===== src/rtl/fi_pkg.sv =====
// Shared types and constants for the fault-injection campaign controller.
// Used by fi_campaign_ctrl (FI_MODE_ROTATE_EN selects rotating injection modes).
package fi_pkg;

  typedef enum logic [1:0] {
    FI_NONE   = 2'b00,
    FI_SINGLE = 2'b01,
    FI_DOUBLE = 2'b10,
    FI_RANDOM = 2'b11
  } fi_mode_e;

  typedef enum logic [1:0] {
    IDLE,
    RUN,
    DRAIN,
    DONE
  } fi_state_e;

  localparam int FI_DATA_W = 72;

  // Rotation order SINGLE -> DOUBLE -> RANDOM -> SINGLE; NONE never enters the cycle.
  function automatic fi_mode_e fi_next_rot(input fi_mode_e m);
    case (m)
      FI_SINGLE: fi_next_rot = FI_DOUBLE;
      FI_DOUBLE: fi_next_rot = FI_RANDOM;
      default:   fi_next_rot = FI_SINGLE;
    endcase
  endfunction

endpackage


===== src/rtl/fi_period_counter.sv =====
// Phase counter for the injection period: hit marks the last phase of each period.
// A period of zero never hits.
module fi_period_counter #(
  parameter int CNT_W = 16
) (
  input  logic             clk,
  input  logic             rst_n,
  input  logic             load,
  input  logic [CNT_W-1:0] load_val,
  input  logic             clear,
  input  logic             en,
  output logic             hit
);

  logic [CNT_W-1:0] period_q;
  logic [CNT_W-1:0] phase_q;
  logic [CNT_W-1:0] phase_d;

  assign hit = (period_q != '0) && (phase_q == period_q - CNT_W'(1));

  always_comb begin
    phase_d = phase_q;
    if (clear) begin
      phase_d = '0;
    end else if (en) begin
      phase_d = hit ? '0 : phase_q + CNT_W'(1);
    end
  end

  always_ff @(posedge clk or negedge rst_n) begin
    if (!rst_n) begin
      period_q <= '0;
      phase_q  <= '0;
    end else begin
      if (load) begin
        period_q <= load_val;
      end
      phase_q <= phase_d;
    end
  end

endmodule


===== src/rtl/fi_campaign_ctrl.sv =====
// Fault-injection campaign sequencer feeding the combinational injector and registering results.
// Optional build macro FI_MODE_ROTATE_EN: rotate injection modes 01->10->11 on each injection word.
module fi_campaign_ctrl
  import fi_pkg::*;
#(
  parameter int DATA_W = FI_DATA_W,
  parameter int CNT_W  = 16
) (
  input  logic              clk,
  input  logic              rst_n,
  input  logic              start,
  input  logic              stop,
  input  logic [1:0]        cfg_mode,
  input  logic [CNT_W-1:0]  cfg_period,
  input  logic [CNT_W-1:0]  cfg_count,
  input  logic              in_valid,
  output logic              in_ready,
  input  logic [DATA_W-1:0] in_data,
  output logic [DATA_W-1:0] fi_in,
  output logic [1:0]        fi_control,
  input  logic [DATA_W-1:0] fi_out,
  output logic              out_valid,
  input  logic              out_ready,
  output logic [DATA_W-1:0] out_data,
  output logic              out_injected,
  output logic              busy,
  output logic              done,
  output logic [CNT_W-1:0]  inj_cnt
);

  fi_state_e         state_q, state_d;
  fi_mode_e          mode_q;
  fi_mode_e          rot_q;
  fi_mode_e          eff_mode;
  logic [CNT_W-1:0]  count_q;
  logic [CNT_W-1:0]  word_cnt_q;
  logic [CNT_W-1:0]  word_cnt_d;
  logic [CNT_W-1:0]  inj_cnt_q;
  logic              out_valid_q;
  logic              out_injected_q;
  logic [DATA_W-1:0] out_data_q;
  logic              launch;
  logic              accept;
  logic              xfer;
  logic              hit;
  logic              inj_word;
  logic              inj_active;

  assign launch = (state_q == IDLE) && start && !stop;
  // stop wins over acceptance so the aborting cycle never moves a word.
  assign accept = (state_q == RUN) && !stop && (!out_valid_q || out_ready);
  assign xfer   = in_valid && accept;

  fi_period_counter #(
    .CNT_W(CNT_W)
  ) u_period (
    .clk      (clk),
    .rst_n    (rst_n),
    .load     (launch),
    .load_val (cfg_period),
    .clear    (launch),
    .en       (xfer),
    .hit      (hit)
  );

`ifdef FI_MODE_ROTATE_EN
  assign eff_mode = (mode_q == FI_NONE) ? FI_NONE : rot_q;
`else
  assign eff_mode = mode_q;
`endif

  assign inj_word   = xfer && hit;
  assign inj_active = inj_word && (eff_mode != FI_NONE);
  assign word_cnt_d = word_cnt_q + CNT_W'(1);

  assign in_ready     = accept;
  assign fi_in        = in_data;
  assign fi_control   = inj_word ? eff_mode : FI_NONE;
  assign out_valid    = out_valid_q;
  assign out_data     = out_data_q;
  assign out_injected = out_injected_q;
  assign busy         = (state_q != IDLE);
  assign done         = (state_q == DONE);
  assign inj_cnt      = inj_cnt_q;

  always_comb begin
    state_d = state_q;
    case (state_q)
      IDLE: begin
        if (launch) state_d = RUN;
      end
      RUN: begin
        if (stop) begin
          state_d = DRAIN;
        end else if (xfer && (count_q != '0) && (word_cnt_d == count_q)) begin
          state_d = DRAIN;
        end
      end
      DRAIN: begin
        if (!out_valid_q || out_ready) state_d = DONE;
      end
      default: state_d = IDLE;
    endcase
  end

  always_ff @(posedge clk or negedge rst_n) begin
    if (!rst_n) begin
      state_q        <= IDLE;
      mode_q         <= FI_NONE;
      rot_q          <= FI_SINGLE;
      count_q        <= '0;
      word_cnt_q     <= '0;
      inj_cnt_q      <= '0;
      out_valid_q    <= 1'b0;
      out_injected_q <= 1'b0;
      out_data_q     <= '0;
    end else begin
      state_q <= state_d;
      if (launch) begin
        mode_q     <= fi_mode_e'(cfg_mode);
        rot_q      <= FI_SINGLE;
        count_q    <= cfg_count;
        word_cnt_q <= '0;
        inj_cnt_q  <= '0;
      end else begin
        if (xfer) word_cnt_q <= word_cnt_d;
        if (inj_active && (inj_cnt_q != '1)) inj_cnt_q <= inj_cnt_q + CNT_W'(1);
        if (inj_active) rot_q <= fi_next_rot(rot_q);
      end
      // A new transfer overrides the sink's clear in the same cycle.
      if (xfer) begin
        out_valid_q    <= 1'b1;
        out_data_q     <= fi_out;
        out_injected_q <= inj_active;
      end else if (out_ready) begin
        out_valid_q <= 1'b0;
      end
    end
  end

endmodule

===== config.mk =====
export PLATFORM = ihp-sg13g2
export DESIGN_NAME = fi_campaign_ctrl
export DESIGN_NICKNAME = d
export VERILOG_FILES = /design/src/rtl/fi_pkg.sv /design/src/rtl/fi_period_counter.sv /design/src/rtl/fi_campaign_ctrl.sv
export SDC_FILE = /design/constraint.sdc
export NUM_CORES = 1
export LEC_CHECK = 0
export BUFFER_PORTS_ARGS = -buffer_cell sg13g2_buf_1
export CORE_ASPECT_RATIO = 0.6
export CORE_MARGIN = 18
export CORE_UTILIZATION = 47
export DETAILED_ROUTE_END_ITERATION = 10
export HOLD_SLACK_MARGIN = 0.06
export PLACE_DENSITY = 0.79
export SYNTH_ARGS = -nofsm -noshare
export SYNTH_HDL_FRONTEND = slang
export SYNTH_SLANG_ARGS = --single-unit

===== constraint.sdc =====
create_clock -name clk -period 5.25 [get_ports clk]
set_input_delay 0.7875 -clock clk [delete_from_list [all_inputs] [get_ports clk]]
set_output_delay 0.7875 -clock clk [all_outputs]
set_load 0.01 [all_outputs]

==> results of run 1 <==
==> registers in the layout, summed over array words and instances, names as in the netlist <==
register           cells
state_q                2
word_cnt_q            16
out_valid              1
u_period.period_q     16
out_injected           1
eff_mode               2
out_data              72
u_period.phase_q      16
count_q               16
inj_cnt               16
==> stage by stage <==
step	hold WS (ps)	utilization	worst slack [ps]	area, sq um	instances
floorplan	287.5	-	2820	14980	790
global placement	293.0	0.5032	2600	15740	931
detailed placement	305.5	0.5032	2501	15740	931
CTS	309.5	0.5516	2312	17260	982
global route	321.8	0.5516	2203	17260	982
finish	308.4	0.5516	2323	17260	982
==> power groups by stage <==
stage,logic [mW],registers [mW],clock network [mW]
6_report,0.888,2.44,1.30
5_1_grt,0.967,2.49,1.38
4_1_cts,0.899,2.44,1.32
3_5_place_dp,0.902,2.45,0
3_3_place_gp,0.873,2.45,0
2_1_floorplan,0.614,2.42,0
==> how the worst max path moves through the flow <==
stage                     cells past startpoint  slack [ps]                      end                              from
after CTS                                     9        2310            fi_control[0]  u_period.period_q[1]$_DFFE_PN0P_
after global routing                          8        2200            fi_control[0]  u_period.period_q[5]$_DFFE_PN0P_
after floorplan                               6        2820            fi_control[0]                         out_ready
after detailed placement                     11        2500  inj_cnt[11]$_DFFE_PN0P_                         out_ready
after global placement                       11        2600  inj_cnt[11]$_DFFE_PN0P_                         out_ready
final                                         8        2320            fi_control[0]  u_period.period_q[5]$_DFFE_PN0P_
==> routing by layer <==
layer / share of wire / up-vias / GRT usage
Metal1: - / 3169 / -
Metal2: 0.50 / 2798 / 0.1815
Metal3: 0.49 / 70 / 0.1524
Metal4: 0.0089 / 0 / 0
Metal5: 0 / - / 0
==> worst max-delay path: cells and delay by family (launching register included) <==
kind | cells | cell delay, ps
buffers and inverters | 1 | 90
muxes | 1 | 260
DFF | 1 | 220
and+or+nand+nor | 6 | 1200
==> synthesized netlist by cell type <==
cell,instances,area (sq um)
a21o_1,5,63.50
a21oi_1,20,181.4
a21oi_2,10,145.2
a221oi_1,3,43.55
a22oi_1,5,54.24
and2_1,12,108.9
and3_1,3,38.10
and4_1,6,87.09
buf_1,101,733.0
buf_16,2,90.72
buf_2,5,45.36
buf_4,10,145.2
buf_8,6,141.5
dfrbpq_1,158,7740
dlygate4sd2_1,1,14.52
inv_1,21,114.3
mux2_1,109,1978
mux2_2,2,39.92
mux4_1,1,38.10
nand2_1,37,268.5
nand2b_1,11,99.79
nand3_1,26,235.9
nand3b_1,4,50.80
nand4_1,12,130.6
nor2_1,32,232.2
nor2_2,12,130.6
nor2b_1,9,81.65
nor3_1,18,163.3
nor3_2,2,32.66
nor4_1,16,174.2
nor4_2,4,87.09
o21ai_1,53,480.8
or2_1,7,63.50
or2_2,1,10.89
or3_1,11,139.7
or3_2,5,72.58
or4_1,8,116.1
xnor2_1,26,377.4
xor2_1,16,232.2
==> cell type report <==
| cell class | instances | area (sq um) |
|---|---|---|
| Fill cell | 1614 | 14030 |
| Sequential cell | 158 | 7740 |
| Multi-Input combinational cell | 486 | 5958 |
| Timing Repair Buffer | 266 | 1931 |
| Clock buffer | 49 | 1504 |
| Inverter | 21 | 114.3 |
| Clock inverter | 2 | 10.89 |
==> kinds of logic (layout without fill, tap and decap cells) <==
logic type	count (synthesis)	in the layout	synth area share
AOI/OAI and AO/OA	96	96	0.06465
xor gates and xnor gates	42	42	0.04069
buffers and inverters	146	338	0.08574
DFF	158	158	0.5166
muxes	112	112	0.1372
and+or+nand+nor	236	236	0.1551
==> key figures, run 1 <==
Status
  – Status: complete, but fails checks
  – Failing checks: max-fanout violations

GRT
  – Vias in the first global route: 6558
  – Initial antenna violation count: 0
  – First-pass GRT wire length: 45760 um
  – Largest net degree at the start of global routing: 17
  – All-layer global routing usage: 0.08281
  – Grt ovf: 0

Pwr
  – Logic pwr share: 0.192
  – P_int: 3.595 mW
  – Switch Pwr: 1.035 mW
  – Design Power: 4.631 mW
  – Pwr/cell area: 268.3 nW/um^2
  – Sequential share of power: 0.527
  – Leak Pwr: 998.7 nW
  – Max IR drop VDD: 2.187 mV
  – Switch share: 0.2235
  – Clk pwr share: 0.282

Worst setup path
  – Reg2Reg Depth: 11
  – Critical path class: reg2out
  – Reg2Reg Setup Slack: 2730 ps
  – CP Data Required Time: 4460 ps
  – Critical R2R Capture: inj_cnt[11]$_DFFE_PN0P_
  – Crit path capture type: output port
  – Startpoint types: flip-flop
  – Crit-path max cell delay: 320 ps
  – Critical path data arrival time: 2140 ps
  – Worst R2R Start: u_period.period_q[1]$_DFFE_PN0P_
  – CP Cell Sequence: or4_1 -> nor4_1 -> mux2_1 -> or4_1 -> nor4_1 -> and2_1 -> and3_1 -> buf_1
  – Crit-path slowest cell: or4_1
  – Crit Path Max Fanout: 5

Floorplanning
  – Num tapcells: 0
  – Die area: 46450 sq um
  – Cell row count: 36
  – IO Pins: 351
  – Core area: 31290 sq um
  – Initial core utilization: 0.4789
  – Chip Height: 174.3 um
  – Die W: 266.5 um

STA
  – Max Freq: 0.3417 GHz
  – Aggregate negative setup slack: 0 ps
  – Slew Limit Fails: 0
  – Max-fanout violation count: 1
  – Worst-Margin Slew: 511.2 ps
  – Final Cycle Share: 0.5575
  – Worst clock skew: 8.159 ps
  – Final Hold Violating Endpoints: 0
  – RSZ-0062 raised after global routing: false
  – Min Clock Period, post-route: 2927 ps
  – Endpoints failing setup: 0
  – Slew HR: 0.7961

Clock network
  – H-tree depth: 5
  – CTS tree: built
  – Setup repair bufs after CTS: 0
  – Worst-path clk slew: 30 ps
  – CTS root buf: buf_8
  – Hold-fix buffers at CTS: 0
  – Total CTS buffers: 49
  – # clock sinks: 158
  – Clk buf depth: 3
  – Clock Latency Late Sink: 360 ps
  – Post-CTS sizing: 0

Route
  – Antenna-violating nets left: 0
  – DRT Metal2 WL: 14900 um
  – 1st-pass router iterations: 4
  – Post-route DRC: 0
  – Via-per-instance ratio: 6.148
  – 1st-iter DRT viols: 270
  – Routed WL: 29830 um
  – WL Metal4: 265 um
  – Via count: 6037
  – WL per Instance: 30.37 um
  – Metal3 WL post-DR: 14660 um

Layout
  – Syn-to-layout area delta: 15.19%
  – Most common cell after layout, fill and taps aside: buf_1
  – ANT cells: 0
  – Nets: 1166
  – Layout cell share with drive strength beyond 1: 0.08656
  – Most frequent cells in the layout: buf_1, dfrbpq_1, mux2_1

Hold path
  – Hold path start: out_injected$_DFFE_PN0P_
  – WHS Path Cells: 2
  – Min-Delay Path Class: reg2reg
  – Hold Path End: out_injected$_DFFE_PN0P_

Place
  – Final RePlAce weighted congestion: 0.5820
  – Port bufs: 206
  – Post-DP HPWL: 23600 um

Logic synthesis
  – Syn Area/Cell: 18.97 sq um
  – Gate Count Post-Synth: 790
  – Synth cell types: 39
  – Post-synthesis sequential area ratio: 0.5166
  – Synth warn: 1
  – Net Count, Synth: 974
  – Mapped cell area: 14980 sq um
  – Post-synthesis sequential element count: 158

Run
  – # Max-Cap Violations: 0
(Power assumes the default switching activity.)
==> run 2, diff against run 1 <==
- clock period: 5.25 -> 3.05 ns (I/O delays scaled with it)
==> key figures, run 2 (synthesized netlist as in run 1, its figures left out) <==
STA
  – RSZ-0062 raised after global routing: false
  – Slew HR: 0.8298
  – Aggregate negative setup slack: 0 ps
  – Worst-Margin Slew: 426.9 ps
  – Min Clock Period, post-route: 2574 ps
  – Final Cycle Share: 0.8439
  – Max Freq: 0.3885 GHz
  – Final Hold Violating Endpoints: 0
  – Endpoints failing setup: 0
  – Max-fanout violation count: 1
  – Worst clock skew: 5.792 ps
  – Slew Limit Fails: 0

Worst setup path
  – Buf/Inv on CP: 2
  – Crit path capture type: output port
  – Critical R2R Capture: inj_cnt[4]$_DFFE_PN0P_
  – CP Data Required Time: 2590 ps
  – Worst setup endpoint: fi_control[0]
  – Top delay family on crit path: simple AND/OR/NAND/NOR gates
  – Worst R2R Start: u_period.period_q[1]$_DFFE_PN0P_
  – Crit Path Max Fanout: 8
  – Crit-path slowest cell: or4_1
  – Critical path data arrival time: 2120 ps
  – Startpoint types: flip-flop
  – CP Cell Sequence: or4_1 -> buf_1 -> nor4_1 -> xnor2_1 -> or4_1 -> nor4_1 -> and2_1 -> and3_1 -> buf_1
  – Crit-path max cell delay: 270 ps
  – Reg2Reg Depth: 10
  – Reg2Reg Setup Slack: 740 ps
  – Critical path depth: 9
  – Critical path class: reg2out
  – Setup crit start: u_period.period_q[1]$_DFFE_PN0P_

Route
  – Via count: 6185
  – 1st-pass router iterations: 5
  – Via-per-instance ratio: 6.260
  – Antenna-violating nets left: 0
  – WL Metal4: 292 um
  – 1st-iter DRT viols: 278
  – Post-route DRC: 0
  – WL per Instance: 30.61 um
  – DRT Metal2 WL: 15520 um
  – Metal3 WL post-DR: 14340 um
  – Routed WL: 30240 um

GRT
  – First-pass GRT wire length: 46710 um
  – Grt ovf: 0
  – All-layer global routing usage: 0.08452
  – Vias in the first global route: 6793
  – Initial antenna violation count: 0
  – Largest net degree at the start of global routing: 17

Layout
  – Syn-to-layout area delta: 15.51%
  – Nets: 1172
  – Most frequent cells in the layout: buf_1, dfrbpq_1, mux2_1
  – ANT cells: 0
  – Most common cell after layout, fill and taps aside: buf_1
  – Max reg flops: 72
  – Fillers: 1648
  – Layout cell share with drive strength beyond 1: 0.08907

Clock network
  – Worst-path clk slew: 30 ps
  – H-tree depth: 5
  – Clock Latency Late Sink: 360 ps
  – Post-CTS sizing: 0
  – Total CTS buffers: 49
  – Setup repair bufs after CTS: 0
  – Hold-fix buffers at CTS: 0
  – CTS root buf: buf_8
  – CTS tree: built
  – Clk buf depth: 3
  – # clock sinks: 158

Pwr
  – P_int: 6.190 mW
  – Clk pwr share: 0.282
  – Switch share: 0.2242
  – Logic pwr share: 0.193
  – Pwr/cell area: 461.1 nW/um^2
  – Sequential share of power: 0.525
  – Leak Pwr: 991.7 nW
  – Max IR drop VDD: 5.791 mV
  – Design Power: 7.980 mW
  – Switch Pwr: 1.789 mW

Floorplanning
  – Core area: 31290 sq um
  – IO Pins: 351
  – Num tapcells: 0
  – Die area: 46450 sq um
  – Die W: 266.5 um
  – Initial core utilization: 0.4789
  – Chip Height: 174.3 um
  – Cell row count: 36

Status
  – Status: complete, but fails checks
  – Failing checks: max-fanout violations

Place
  – Port bufs: 206
  – Post-DP HPWL: 23560 um
  – Final RePlAce weighted congestion: 0.5855

Hold path
  – Min-Delay Path Class: in2reg
  – Hold path start: cfg_count[13]

Run
  – # Max-Cap Violations: 0
-- run 2: power groups by stage --
stage	logic (mW)	registers [mW]	clock network (mW)
6_report	1.54	4.19	2.25
5_1_grt	1.68	4.27	2.37
4_1_cts	1.55	4.20	2.27
3_5_place_dp	1.55	4.20	0
3_3_place_gp	1.51	4.20	0
2_1_floorplan	1.06	4.16	0
-- run 2: metrics by stage --
| step | cell area (sq um) | setup slack, ps | util | std cells | hold slack [ps] |
|---|---|---|---|---|---|
| final | 17310 | 476.0 | 0.5532 | 988 | 262.2 |
| after global routing | 17310 | 325.1 | 0.5532 | 988 | 233.5 |
| after CTS | 17310 | 455.6 | 0.5532 | 988 | 239.8 |
| after detailed placement | 15790 | 750.4 | 0.5048 | 937 | 293.7 |
| after global placement | 15790 | 844.1 | 0.5048 | 937 | 301.6 |
| after floorplan | 14980 | 1123 | - | 790 | 287.5 |
-- run 2: layer usage --
layer	vias to the layer above	track usage	part of all wire
Metal1	3189	-	-
Metal2	2890	0.1922	0.51
Metal3	93	0.1498	0.47
Metal4	13	0.0004668	0.0097
Metal5	-	0	0.0028
-- run 2: cell type report --
type | count | area (sq um) | area share
Clock buffer | 49 | 1504 | 0.08691
Multi-Input combinational cell | 486 | 5958 | 0.3443
Clock inverter | 2 | 10.89 | 0.0006290
Timing Repair Buffer | 272 | 1980 | 0.1144
Inverter | 21 | 114.3 | 0.006604
Sequential cell | 158 | 7740 | 0.4472
-- run 2: worst register-to-register path: cells and delay by family (launching register included) --
family | cells | stage delay [ps]
and+or+nand+nor | 5 | 1270
buffers and inverters | 3 | 480
DFF | 1 | 200
xor gates and xnor gates | 1 | 150
AOI/OAI and AO/OA | 1 | 70
-- run 2: how the worst min path moves through the flow --
stage	endpoint	slack (ps)	depth (start not counted)
2_1_floorplan	word_cnt_q[15]$_DFFE_PN0P_	290	2
3_3_place_gp	out_injected$_DFFE_PN0P_	300	2
3_5_place_dp	out_injected$_DFFE_PN0P_	290	2
4_1_cts	u_period.period_q[14]$_DFFE_PN0P_	240	3
5_1_grt	u_period.period_q[14]$_DFFE_PN0P_	230	3
6_report	count_q[13]$_DFFE_PN0P_	260	3
==> run 3, diff against run 2 <==
- clock period: 3.05 -> 2.5 ns (I/O delays scaled with it)
==> key figures, run 3 (synthesized netlist as in run 1, its figures left out) <==
Status
  – Status: complete, but fails checks
  – Failing checks: max-fanout violations

Worst setup path
  – Crit path capture type: output port
  – Critical path class: reg2out
  – Crit-path slowest cell: or4_1
  – Crit-path max cell delay: 290 ps
  – Startpoint types: flip-flop
  – CP Cell Sequence: or4_1 -> nor4_1 -> mux2_1 -> or4_1 -> nor4_1 -> and2_1 -> and3_1 -> buf_1
  – Crit Path Max Fanout: 5
  – Worst setup endpoint: fi_control[1]
  – Reg2Reg Depth: 9
  – Reg2Reg Setup Slack: 390 ps
  – CP Data Required Time: 2120 ps
  – Setup crit start: u_period.period_q[6]$_DFFE_PN0P_
  – Critical R2R Capture: inj_cnt[1]$_DFFE_PN0P_
  – Worst R2R Start: u_period.period_q[1]$_DFFE_PN0P_
  – Critical path data arrival time: 2000 ps

Pwr
  – Max IR drop VDD: 4.976 mV
  – Pwr/cell area: 560.9 nW/um^2
  – Logic pwr share: 0.196
  – P_int: 7.558 mW
  – Leak Pwr: 982.5 nW
  – Switch Pwr: 2.191 mW
  – Sequential share of power: 0.523
  – Switch share: 0.2247
  – Clk pwr share: 0.281

Layout
  – Design Area, Final: 17380 sq um
  – Syn-to-layout area delta: 16.02%
  – Most frequent cells in the layout: buf_1, dfrbpq_1, mux2_1
  – Final design utilization: 0.5556
  – Max reg flops: 72
  – Layout cell share with drive strength beyond 1: 0.08927
  – Nets: 1181
  – Most common cell after layout, fill and taps aside: buf_1
  – ANT cells: 0

STA
  – Worst clock skew: 10.95 ps
  – Final Hold Violating Endpoints: 0
  – RSZ-0062 raised after global routing: false
  – Max Freq: 0.4203 GHz
  – Slew Limit Fails: 0
  – Slew HR: 0.8401
  – Aggregate negative setup slack: 0 ps
  – Max-fanout violation count: 1
  – Endpoints failing setup: 0
  – Worst-Margin Slew: 401.0 ps
  – Min Clock Period, post-route: 2379 ps
  – Final Cycle Share: 0.9518

GRT
  – Routing usage on Metal3: 0.1528
  – Grt ovf: 0
  – First-pass GRT wire length: 46760 um
  – GR peak layer: Metal2
  – GR Util Metal4: 0
  – All-layer global routing usage: 0.08461
  – GRT Metal2 Usage: 0.1892
  – Initial antenna violation count: 0
  – Vias in the first global route: 6769
  – Largest net degree at the start of global routing: 17

Floorplanning
  – IO Pins: 351
  – Chip Height: 174.3 um
  – Die W: 266.5 um
  – Core area: 31290 sq um
  – Die area: 46450 sq um
  – Initial core utilization: 0.4789
  – Num tapcells: 0
  – Cell row count: 36

Place
  – Post-DP HPWL: 24030 um
  – Final RePlAce weighted congestion: 0.5851
  – Port bufs: 206
  – Placed Area: 15860 sq um

Route
  – 1st-pass router iterations: 4
  – Via count: 6157
  – Via-per-instance ratio: 6.176
  – WL per Instance: 30.19 um
  – Post-route DRC: 0
  – Routed WL: 30100 um
  – Antenna-violating nets left: 0
  – 1st-iter DRT viols: 299

Clock network
  – Total CTS buffers: 49
  – Clk buf depth: 3
  – H-tree depth: 5
  – Hold-fix buffers at CTS: 0
  – CTS root buf: buf_8
  – Worst-path clk slew: 30 ps
  – Setup repair bufs after CTS: 0
  – CTS tree: built
  – Clock Latency Late Sink: 370 ps
  – # clock sinks: 158
  – Post-CTS sizing: 0

Hold path
  – Min-Delay Path Class: in2reg

Run
  – # Max-Cap Violations: 0
==> run 3: changes by cell type in the layout (fill, tap and decap cells not counted), sizes merged <==
cell  change
buf       +9
==> run 3: metrics by stage <==
step	setup WS [ps]	instances	total power, mW	hold slack (ps)
5_1_grt	5.794	997	10.18	129.1
2_1_floorplan	656.0	790	6.370	287.5
4_1_cts	57.19	997	9.798	153.1
6_report	120.5	997	9.751	175.3
3_5_place_dp	318.3	946	7.039	297.6
3_3_place_gp	444.8	946	6.974	295.0
==> run 3: how the worst min path moves through the flow <==
stage                                            end  slack, ps  cells past startpoint                       start
after floorplan           word_cnt_q[15]$_DFFE_PN0P_        290                      2  word_cnt_q[15]$_DFFE_PN0P_
after global placement       inj_cnt[15]$_DFFE_PN0P_        290                      2     inj_cnt[15]$_DFFE_PN0P_
after detailed placement     inj_cnt[15]$_DFFE_PN0P_        300                      2     inj_cnt[15]$_DFFE_PN0P_
after CTS                    count_q[13]$_DFFE_PN0P_        150                      3               cfg_count[13]
after global routing        out_data[56]$_DFFE_PN0P_        130                      2                  fi_out[56]
final                        count_q[13]$_DFFE_PN0P_        180                      3               cfg_count[13]
==> run 3: final cells by class <==
type,count,area [sq um]
clock buffers,49,1504
clock inverters,2,10.89
fillers,1657,13900
inverters,21,114.3
multi-input cells,486,5969
flip-flops and latches,158,7740
repair buffers,281,2045
==> run 3: metal layers <==
| layer | wire length, um | up-vias |
|---|---|---|
| Metal3 | 14720 | 60 |
| Metal5 | 0 | - |
| Metal4 | 338 | 0 |
| Metal1 | - | 3206 |
| Metal2 | 15040 | 2891 |
==> run 3: power by group through the flow <==
stage | Clock (mW) | Sequential (mW) | Combinational, mW
2_1_floorplan | 0 | 5.08 | 1.29
3_3_place_gp | 0 | 5.10 | 1.87
3_5_place_dp | 0 | 5.11 | 1.93
4_1_cts | 2.77 | 5.11 | 1.92
5_1_grt | 2.90 | 5.19 | 2.09
6_report | 2.74 | 5.10 | 1.91
==> run 3: critical path: cells and delay by family (launching register included) <==
family | cells | cell delay, ps
buffers and inverters | 1 | 90
flip-flops | 1 | 210
multiplexers | 1 | 230
AND/OR/NAND/NOR | 6 | 1110
